--- config.mk ---
export PLATFORM = ihp-sg13g2
export DESIGN_NAME = mem_port_arbiter_flat
export DESIGN_NICKNAME = d
export VERILOG_FILES = /design/src/rtl/mem_port_arbiter_if.sv /design/src/rtl/mem_port_arbiter.sv /design/src/flat_wrapper.sv
export SDC_FILE = /design/constraint.sdc
export NUM_CORES = 1
export LEC_CHECK = 0
export ABC_CLOCK_PERIOD_IN_PS = 2000
export BUFFER_PORTS_ARGS = -buffer_cell sg13g2_buf_2
export CAP_MARGIN = 20
export CORE_ASPECT_RATIO = 0.8
export CORE_MARGIN = 22
export CORE_UTILIZATION = 44
export CTS_CLUSTER_SIZE = 5
export DETAILED_ROUTE_END_ITERATION = 12
export PLACE_DENSITY = 0.92
export SLEW_MARGIN = 20
export SYNTH_ARGS = -nofsm -noshare
export SYNTH_HDL_FRONTEND = slang
export SYNTH_SLANG_ARGS = --single-unit
--- constraint.sdc ---
create_clock -name clock -period 2 [get_ports clock]
set_input_delay 0.1 -clock clock [delete_from_list [all_inputs] [get_ports clock]]
set_output_delay 0.1 -clock clock [all_outputs]
set_load 0.05 [all_outputs]
--- src/rtl/mem_port_arbiter_if.sv ---
// mem_port_arbiter_if
//   Bundles every signal between the core back end, the memory bus and the
//   memory port arbiter.
//   slave  : arbiter side (takes requests and memory replies, drives grants,
//            the memory command, routed responses and hazard status)
//   master : core/memory side (the mirror image)
//   Request side  : st_*, ld_*, if_* request/address/size/data and grants
//   Response side : ld_resp_*, if_resp_*
//   Memory side   : proc2mem_* command bus, mem2proc_* response/tag/data
//   Status        : if_mem_hazard, Dmem_wait, outstanding_full, err_tag
interface mem_port_arbiter_if #(
  parameter int XLEN = 32,
  parameter int TW   = 4
);
  logic            st_req;
  logic [XLEN-1:0] st_addr;
  logic [63:0]     st_data;
  logic [1:0]      st_size;
  logic            st_gnt;

  logic            ld_req;
  logic [XLEN-1:0] ld_addr;
  logic [1:0]      ld_size;
  logic            ld_gnt;
  logic            ld_resp_valid;
  logic [63:0]     ld_resp_data;

  logic            if_req;
  logic [XLEN-1:0] if_addr;
  logic            if_gnt;
  logic            if_resp_valid;
  logic [63:0]     if_resp_data;

  logic [1:0]      proc2mem_command;
  logic [XLEN-1:0] proc2mem_addr;
  logic [63:0]     proc2mem_data;
  logic [1:0]      proc2mem_size;
  logic [TW-1:0]   mem2proc_response;
  logic [TW-1:0]   mem2proc_tag;
  logic [63:0]     mem2proc_data;

  logic            if_mem_hazard;
  logic            Dmem_wait;
  logic            outstanding_full;
  logic            err_tag;

  modport slave (
    input  st_req, st_addr, st_data, st_size,
    input  ld_req, ld_addr, ld_size,
    input  if_req, if_addr,
    input  mem2proc_response, mem2proc_tag, mem2proc_data,
    output st_gnt, ld_gnt, ld_resp_valid, ld_resp_data,
    output if_gnt, if_resp_valid, if_resp_data,
    output proc2mem_command, proc2mem_addr, proc2mem_data, proc2mem_size,
    output if_mem_hazard, Dmem_wait, outstanding_full, err_tag
  );

  modport master (
    output st_req, st_addr, st_data, st_size,
    output ld_req, ld_addr, ld_size,
    output if_req, if_addr,
    output mem2proc_response, mem2proc_tag, mem2proc_data,
    input  st_gnt, ld_gnt, ld_resp_valid, ld_resp_data,
    input  if_gnt, if_resp_valid, if_resp_data,
    input  proc2mem_command, proc2mem_addr, proc2mem_data, proc2mem_size,
    input  if_mem_hazard, Dmem_wait, outstanding_full, err_tag
  );
endinterface

--- src/rtl/mem_port_arbiter.sv ---
// mem_port_arbiter
//   Shares the single processor-to-memory port between store commit, load
//   buffer reads and instruction fetch. Priority is store > load > fetch,
//   except that a fetch denied STARVE_LIMIT cycles in a row outranks loads.
//   Accepted loads/fetches are remembered by memory tag so completions can be
//   routed back to their owner in the cycle they arrive.
// Ports
//   clock : system clock, all state updates on posedge
//   reset : asynchronous active-low reset
//   bus   : mem_port_arbiter_if.slave (requests, grants, memory command and
//           reply, routed responses, hazard/status outputs)
module mem_port_arbiter #(
  parameter int XLEN            = 32,
  parameter int NUM_TAGS        = 16,
  parameter int MAX_OUTSTANDING = 8,
  parameter int STARVE_LIMIT    = 4
) (
  input  logic                 clock,
  input  logic                 reset,
  mem_port_arbiter_if.slave    bus
);

  localparam int CW = $clog2(MAX_OUTSTANDING + 1);
  localparam int SW = $clog2(STARVE_LIMIT + 1);

  localparam logic [1:0] CMD_NONE    = 2'd0;
  localparam logic [1:0] CMD_LOAD    = 2'd1;
  localparam logic [1:0] CMD_STORE   = 2'd2;
  localparam logic [1:0] SIZE_DOUBLE = 2'd3;

  typedef enum logic [1:0] {SEL_NONE, SEL_ST, SEL_LD, SEL_IF} sel_e;

  // Tag table: valid bit plus owner bit (1 = fetch, 0 = load)
  logic [NUM_TAGS-1:0] tag_vld_q, tag_vld_d;
  logic [NUM_TAGS-1:0] tag_fch_q, tag_fch_d;
  logic [CW-1:0]       cnt_q, cnt_d;
  logic [SW-1:0]       starve_q, starve_d;
  logic                err_q, err_d;

  sel_e                sel;
  logic                full;
  logic                accepted;
  logic                issue_tbl;
  logic                tag_nz;
  logic                cmp_hit;
  logic                cmp_bad;
  logic                cmp_fch;
  logic [1:0]          cmd;
  logic [XLEN-1:0]     addr;
  logic [63:0]         data;
  logic [1:0]          size;

  assign full = (cnt_q == CW'(MAX_OUTSTANDING));

  // Requester selection. While reset is asserted nothing is selected so the
  // port and every grant read zero immediately.
  always_comb begin
    sel = SEL_NONE;
    if (reset) begin
      if (bus.st_req)
        sel = SEL_ST;
      else if ((starve_q == SW'(STARVE_LIMIT)) && bus.if_req && !full)
        sel = SEL_IF;
      else if (bus.ld_req && !full)
        sel = SEL_LD;
      else if (bus.if_req && !full)
        sel = SEL_IF;
    end
  end

  always_comb begin
    cmd  = CMD_NONE;
    addr = '0;
    data = '0;
    size = '0;
    unique case (sel)
      SEL_ST: begin
        cmd  = CMD_STORE;
        addr = bus.st_addr;
        data = bus.st_data;
        size = bus.st_size;
      end
      SEL_LD: begin
        cmd  = CMD_LOAD;
        addr = bus.ld_addr;
        size = bus.ld_size;
      end
      SEL_IF: begin
        cmd  = CMD_LOAD;
        addr = bus.if_addr;
        size = SIZE_DOUBLE;
      end
      default: ;
    endcase
  end

  assign accepted  = (sel != SEL_NONE) && (bus.mem2proc_response != '0);
  assign issue_tbl = accepted && ((sel == SEL_LD) || (sel == SEL_IF));

  // Completion lookup uses the registered table, so a completion whose tag is
  // reissued in the same cycle is routed with the pre-update owner.
  assign tag_nz  = (bus.mem2proc_tag != '0);
  assign cmp_hit = tag_nz && tag_vld_q[bus.mem2proc_tag];
  assign cmp_bad = tag_nz && !tag_vld_q[bus.mem2proc_tag];
  assign cmp_fch = tag_fch_q[bus.mem2proc_tag];

  assign bus.proc2mem_command = cmd;
  assign bus.proc2mem_addr    = addr;
  assign bus.proc2mem_data    = data;
  assign bus.proc2mem_size    = size;

  assign bus.st_gnt = accepted && (sel == SEL_ST);
  assign bus.ld_gnt = accepted && (sel == SEL_LD);
  assign bus.if_gnt = accepted && (sel == SEL_IF);

  assign bus.ld_resp_valid = cmp_hit && !cmp_fch;
  assign bus.ld_resp_data  = (cmp_hit && !cmp_fch) ? bus.mem2proc_data : '0;
  assign bus.if_resp_valid = cmp_hit && cmp_fch;
  assign bus.if_resp_data  = (cmp_hit && cmp_fch) ? bus.mem2proc_data : '0;

  assign bus.if_mem_hazard    = (sel == SEL_ST) || (sel == SEL_LD);
  assign bus.Dmem_wait        = bus.ld_req && !bus.ld_gnt;
  assign bus.outstanding_full = full;
  assign bus.err_tag          = err_q;

  // Next-state: table (issue overrides a same-cycle clear), in-flight count,
  // fetch starvation count and sticky tag error.
  always_comb begin
    tag_vld_d = tag_vld_q;
    tag_fch_d = tag_fch_q;
    cnt_d     = cnt_q;
    starve_d  = '0;
    err_d     = err_q | cmp_bad;

    if (cmp_hit)
      tag_vld_d[bus.mem2proc_tag] = 1'b0;
    if (issue_tbl) begin
      tag_vld_d[bus.mem2proc_response] = 1'b1;
      tag_fch_d[bus.mem2proc_response] = (sel == SEL_IF);
    end

    if (issue_tbl && !cmp_hit && (cnt_q != CW'(MAX_OUTSTANDING)))
      cnt_d = cnt_q + CW'(1);
    else if (!issue_tbl && cmp_hit && (cnt_q != '0))
      cnt_d = cnt_q - CW'(1);

    if (bus.if_req && !bus.if_gnt)
      starve_d = (starve_q == SW'(STARVE_LIMIT)) ? starve_q : starve_q + SW'(1);
  end

  always_ff @(posedge clock or negedge reset) begin
    if (!reset) begin
      tag_vld_q <= '0;
      tag_fch_q <= '0;
      cnt_q     <= '0;
      starve_q  <= '0;
      err_q     <= 1'b0;
    end else begin
      tag_vld_q <= tag_vld_d;
      tag_fch_q <= tag_fch_d;
      cnt_q     <= cnt_d;
      starve_q  <= starve_d;
      err_q     <= err_d;
    end
  end

endmodule

--- src/flat_wrapper.sv ---
// flat-port wrapper written by rule: the top's interface ports become plain ports
module mem_port_arbiter_flat 
#(
  parameter int XLEN            = 32,
  parameter int NUM_TAGS        = 16,
  parameter int MAX_OUTSTANDING = 8,
  parameter int STARVE_LIMIT    = 4
)
  (clock, reset, bus_st_req, bus_st_addr, bus_st_data, bus_st_size, bus_ld_req, bus_ld_addr, bus_ld_size, bus_if_req, bus_if_addr, bus_mem2proc_response, bus_mem2proc_tag, bus_mem2proc_data, bus_st_gnt, bus_ld_gnt, bus_ld_resp_valid, bus_ld_resp_data, bus_if_gnt, bus_if_resp_valid, bus_if_resp_data, bus_proc2mem_command, bus_proc2mem_addr, bus_proc2mem_data, bus_proc2mem_size, bus_if_mem_hazard, bus_Dmem_wait, bus_outstanding_full, bus_err_tag);
  mem_port_arbiter_if #(.XLEN(XLEN)) bus_i ();
  input  logic clock;
  input  logic reset;
  input wire logic [$bits(bus_i.st_req)-1:0] bus_st_req;
  input wire logic [$bits(bus_i.st_addr)-1:0] bus_st_addr;
  input wire logic [$bits(bus_i.st_data)-1:0] bus_st_data;
  input wire logic [$bits(bus_i.st_size)-1:0] bus_st_size;
  input wire logic [$bits(bus_i.ld_req)-1:0] bus_ld_req;
  input wire logic [$bits(bus_i.ld_addr)-1:0] bus_ld_addr;
  input wire logic [$bits(bus_i.ld_size)-1:0] bus_ld_size;
  input wire logic [$bits(bus_i.if_req)-1:0] bus_if_req;
  input wire logic [$bits(bus_i.if_addr)-1:0] bus_if_addr;
  input wire logic [$bits(bus_i.mem2proc_response)-1:0] bus_mem2proc_response;
  input wire logic [$bits(bus_i.mem2proc_tag)-1:0] bus_mem2proc_tag;
  input wire logic [$bits(bus_i.mem2proc_data)-1:0] bus_mem2proc_data;
  output wire logic [$bits(bus_i.st_gnt)-1:0] bus_st_gnt;
  output wire logic [$bits(bus_i.ld_gnt)-1:0] bus_ld_gnt;
  output wire logic [$bits(bus_i.ld_resp_valid)-1:0] bus_ld_resp_valid;
  output wire logic [$bits(bus_i.ld_resp_data)-1:0] bus_ld_resp_data;
  output wire logic [$bits(bus_i.if_gnt)-1:0] bus_if_gnt;
  output wire logic [$bits(bus_i.if_resp_valid)-1:0] bus_if_resp_valid;
  output wire logic [$bits(bus_i.if_resp_data)-1:0] bus_if_resp_data;
  output wire logic [$bits(bus_i.proc2mem_command)-1:0] bus_proc2mem_command;
  output wire logic [$bits(bus_i.proc2mem_addr)-1:0] bus_proc2mem_addr;
  output wire logic [$bits(bus_i.proc2mem_data)-1:0] bus_proc2mem_data;
  output wire logic [$bits(bus_i.proc2mem_size)-1:0] bus_proc2mem_size;
  output wire logic [$bits(bus_i.if_mem_hazard)-1:0] bus_if_mem_hazard;
  output wire logic [$bits(bus_i.Dmem_wait)-1:0] bus_Dmem_wait;
  output wire logic [$bits(bus_i.outstanding_full)-1:0] bus_outstanding_full;
  output wire logic [$bits(bus_i.err_tag)-1:0] bus_err_tag;
  assign bus_i.st_req = bus_st_req;
  assign bus_i.st_addr = bus_st_addr;
  assign bus_i.st_data = bus_st_data;
  assign bus_i.st_size = bus_st_size;
  assign bus_i.ld_req = bus_ld_req;
  assign bus_i.ld_addr = bus_ld_addr;
  assign bus_i.ld_size = bus_ld_size;
  assign bus_i.if_req = bus_if_req;
  assign bus_i.if_addr = bus_if_addr;
  assign bus_i.mem2proc_response = bus_mem2proc_response;
  assign bus_i.mem2proc_tag = bus_mem2proc_tag;
  assign bus_i.mem2proc_data = bus_mem2proc_data;
  assign bus_st_gnt = bus_i.st_gnt;
  assign bus_ld_gnt = bus_i.ld_gnt;
  assign bus_ld_resp_valid = bus_i.ld_resp_valid;
  assign bus_ld_resp_data = bus_i.ld_resp_data;
  assign bus_if_gnt = bus_i.if_gnt;
  assign bus_if_resp_valid = bus_i.if_resp_valid;
  assign bus_if_resp_data = bus_i.if_resp_data;
  assign bus_proc2mem_command = bus_i.proc2mem_command;
  assign bus_proc2mem_addr = bus_i.proc2mem_addr;
  assign bus_proc2mem_data = bus_i.proc2mem_data;
  assign bus_proc2mem_size = bus_i.proc2mem_size;
  assign bus_if_mem_hazard = bus_i.if_mem_hazard;
  assign bus_Dmem_wait = bus_i.Dmem_wait;
  assign bus_outstanding_full = bus_i.outstanding_full;
  assign bus_err_tag = bus_i.err_tag;
  mem_port_arbiter #(.XLEN(XLEN), .NUM_TAGS(NUM_TAGS), .MAX_OUTSTANDING(MAX_OUTSTANDING), .STARVE_LIMIT(STARVE_LIMIT)) u_core (.clock(clock), .reset(reset), .bus(bus_i));
endmodule
==> summary.txt <==
Outcome
  • Status: finished clean

Setup path
  • Crit Path Class: flip-flop to primary output
  • Worst Path Required: 1.90 ns
  • CP arrival: 1.72 ns
  • Worst r2r src: u_core.cnt_q[1]
  • R2R Path End: u_core.tag_fch_q[12]
  • R2R Setup Slk: roughly 0.62 ns
  • Crit path max fanout: 8
  • R2R cell count: 7
  • Critical Path Source: u_core.cnt_q[1]
  • CP endpoint kind: primary output
  • Setup crit start kind: flip-flop

Cells and area
  • FILL cells: 861
  • Nets@finish: between 1k and 1.5k
  • Fraction of layout cells with a size suffix above 1: 0.465
  • Antenna diode count: 0
  • Area growth syn-to-layout: 54.5%

Global route
  • GRT Overall Usage: 0.140
  • Largest net degree at the start of global routing: 9
  • Total grt overflow: 0
  • Initial antenna violation count: 0
  • First-pass GRT wire length: 48.7 mm
  • Vias in the first global route: 5842

Clock network
  • Post_cts resized: 0
  • Clock Latency Late Sink: around 0.17 ns
  • Num CTS Buffers: 9
  • CTS tree: built
  • H-tree levels: 3
  • Sink Count: 38
  • Clk pin slew, worst setup/hold paths: ~0.030 ns
  • Clock root buffer: buf_8
  • Hold_buf cts: 0
  • Post-CTS Setup Inserts: 0
  • CTS Buffer Depth: 2

STA
  • Worst Max-Slew Pin Slew: about 0.37 ns
  • Unrepaired setup endpoints after global routing: false
  • Fin Clk Skew: approximately 0.0025 ns
  • Max Slew Vio Count: 0
  • Max Clock Freq: 550 MHz
  • Setup ws final: 0.181 ns
  • Fin crit share: 0.909
  • Final TNS setup: 0 ns
  • Rel. slew slack: 0.851
  • Min Tclk post-route: 1.82 ns
  • Count of final setup violators: 0
  • Max-fanout violation count: 0
  • Final Hold Fails: 0

Synthesis
  • Avg Cell Area, Syn: 14.4 sq um
  • Top cells by area, synth: dfrbpq_1 23%, and3_1 20%, mux2_1 12%
  • Top cell type by total area after synthesis: dfrbpq_1
  • Yosys top cell area share: 0.230
  • Synthesized area: 8080 sq um
  • Seq cells post-synth: 38
  • Synth unique cells: 34
  • Mapped Nets: about 800
  • Cells after Synth: 560
  • Synth Warn #: 1
  • Sequential share of the synthesized area: 0.230

Floorplan
  • Die height: between 150 and 200 um
  • Starting density of the core: 0.456
  • DIE AREA: 32300 sq um
  • Core area: between 15000 and 20000 sq um
  • Row cnt: 31
  • Chip width: slightly below 200 um
  • Tapcells: 0
  • Ports: ~480

Route
  • Iteration count of the initial detailed-routing pass: 4
  • Final wirelength: approximately 36 mm
  • Antenna Nets Post-Route: 0
  • Vias: 5888
  • Metal4 wire length: 1.08 mm
  • Routed len/inst: 33.3 um
  • Metal2 Routed Length: 17.4 mm
  • Post-route DRC: 0
  • Vias per cell: 5.47
  • DR WL Metal3: 17.3 mm
  • Initial DRC count: 279

Place
  • DPL Wire Length: 32.4 mm
  • Place WS: 0.210 ns
  • Buffers on Ports: ~480
  • GP Congestion: slightly below 0.8

Power
  • Pwr Density: 240 nW/um^2
  • Static leakage power: about 430 nW
  • VDD IR max: 0.00397 V
  • Overall power: 3.00 mW

Hold path
  • HP Class: input port to asynchronous set/reset pin

Job
  • Max-cap violations: 0
[power by group]
group          switching (mW)  internal, mW  total [mW]
clock network           0.200         0.333       0.533
registers              0.0546          1.15        1.21
logic                   0.756         0.500        1.26
total                    1.01          1.99        3.00
[routing by layer]
layer | GRT usage | vias to the layer above | part of all wire
Metal1 | - | 2989 | -
Metal2 | 0.332 | 2735 | 0.49
Metal3 | 0.237 | 164 | 0.48
Metal4 | 0.00371 | 0 | 0.030
Metal5 | 0 | - | 0
[how the worst max path moves through the flow]
stage,endpoint,slack [ns]
after floorplan,bus_Dmem_wait,0.43
after CTS,bus_proc2mem_addr[2],0.18
after global placement,bus_ld_resp_data[44],0.29
final,bus_proc2mem_addr[12],0.18
after global routing,bus_proc2mem_addr[2],0.05
after detailed placement,bus_ld_resp_data[45],0.21
[cell usage after synthesis]
cell type / n
nand2_1: 13
a21o_1: 32
nand4_1: 1
dfrbpq_1: 38
nor2_2: 1
mux2_1: 55
buf_1: 21
nor3_2: 1
buf_8: 17
inv_4: 1
xnor2_1: 2
and2_1: 102
xor2_1: 3
nor4_2: 2
o21ai_1: 35
a22oi_1: 1
nand3_1: 4
or2_2: 1
nor3_1: 5
a21oi_1: 3
nor2b_1: 5
or2_1: 3
and3_1: 130
a21oi_2: 1
inv_1: 10
nor2_1: 26
nor4_1: 1
nand2_2: 1
mux4_1: 5
buf_4: 9
nand2b_2: 3
buf_2: 15
nand2b_1: 11
nand3b_1: 2
[metrics by stage]
step | hold WS [ns] | std cells | util | cell area, sq um
after CTS | 0.135 | 1077 | 0.705 | 12500
after global placement | 0.270 | 1066 | 0.692 | 12300
after floorplan | 0.197 | 560 | - | 8080
after global routing | 0.142 | 1077 | 0.705 | 12500
final | 0.140 | 1077 | 0.705 | 12500
after detailed placement | 0.276 | 1066 | 0.692 | 12300
[final cells by class]
cell class / count / area, sq um / share of cell area
Clock inverter: 2 / 10.9 / 0.000872
Clock buffer: 9 / 212 / 0.0170
Inverter: 11 / 65.3 / 0.00523
Sequential cell: 38 / 1860 / 0.149
Timing Repair Buffer: 568 / 5000 / 0.401
Multi-Input combinational cell: 449 / 5330 / 0.427
[placed cells by master, fill, tap and decap left out, types with 2 or more instances in the layout]
| cell | n |
|---|---|
| buf_2 | 480 |
| and3_1 | 130 |
| and2_1 | 102 |
| buf_1 | 87 |
| mux2_1 | 55 |
| dfrbpq_1 | 38 |
| o21ai_1 | 35 |
| a21o_1 | 32 |
| nor2_1 | 26 |
| nand2_1 | 13 |
| inv_1 | 12 |
| nand2b_1 | 11 |
| buf_8 | 9 |
| mux4_1 | 5 |
| nor3_1 | 5 |
| nor2b_1 | 5 |
| nand3_1 | 4 |
| nand2b_2 | 3 |
| or2_1 | 3 |
| a21oi_1 | 3 |
| xor2_1 | 3 |
| nor4_2 | 2 |
| nand3b_1 | 2 |
| xnor2_1 | 2 |
[critical path, stage by stage, from the launching register on]
cell and delay, ns:
dfrbpq_1 0.23, nor2_2 0.07, nand3_1 0.10, nand3_1 0.18, a21oi_2 0.12, buf_4 0.14
buf_1 0.21, mux2_1 0.22, a21o_1 0.12, buf_2 0.14
[cells by family (layout without fill, tap and decap cells)]
kind of cell / after synthesis / after routing / synth area share
buf+inv: 73 / 590 / 0.110
flops: 38 / 38 / 0.230
mux: 60 / 60 / 0.147
compound gates: 72 / 72 / 0.0961
simple gates: 312 / 312 / 0.408
xor+xnor: 5 / 5 / 0.00898
[sequential cells by signal, indices dropped and copies added, names as in the netlist]
register,flops
u_core.bus.err_tag,1
u_core.cnt_q,4
u_core.starve_q,3
u_core.tag_fch_q,15
u_core.tag_vld_q,15
No activity file was read; power rests on OpenSTA's default activity.
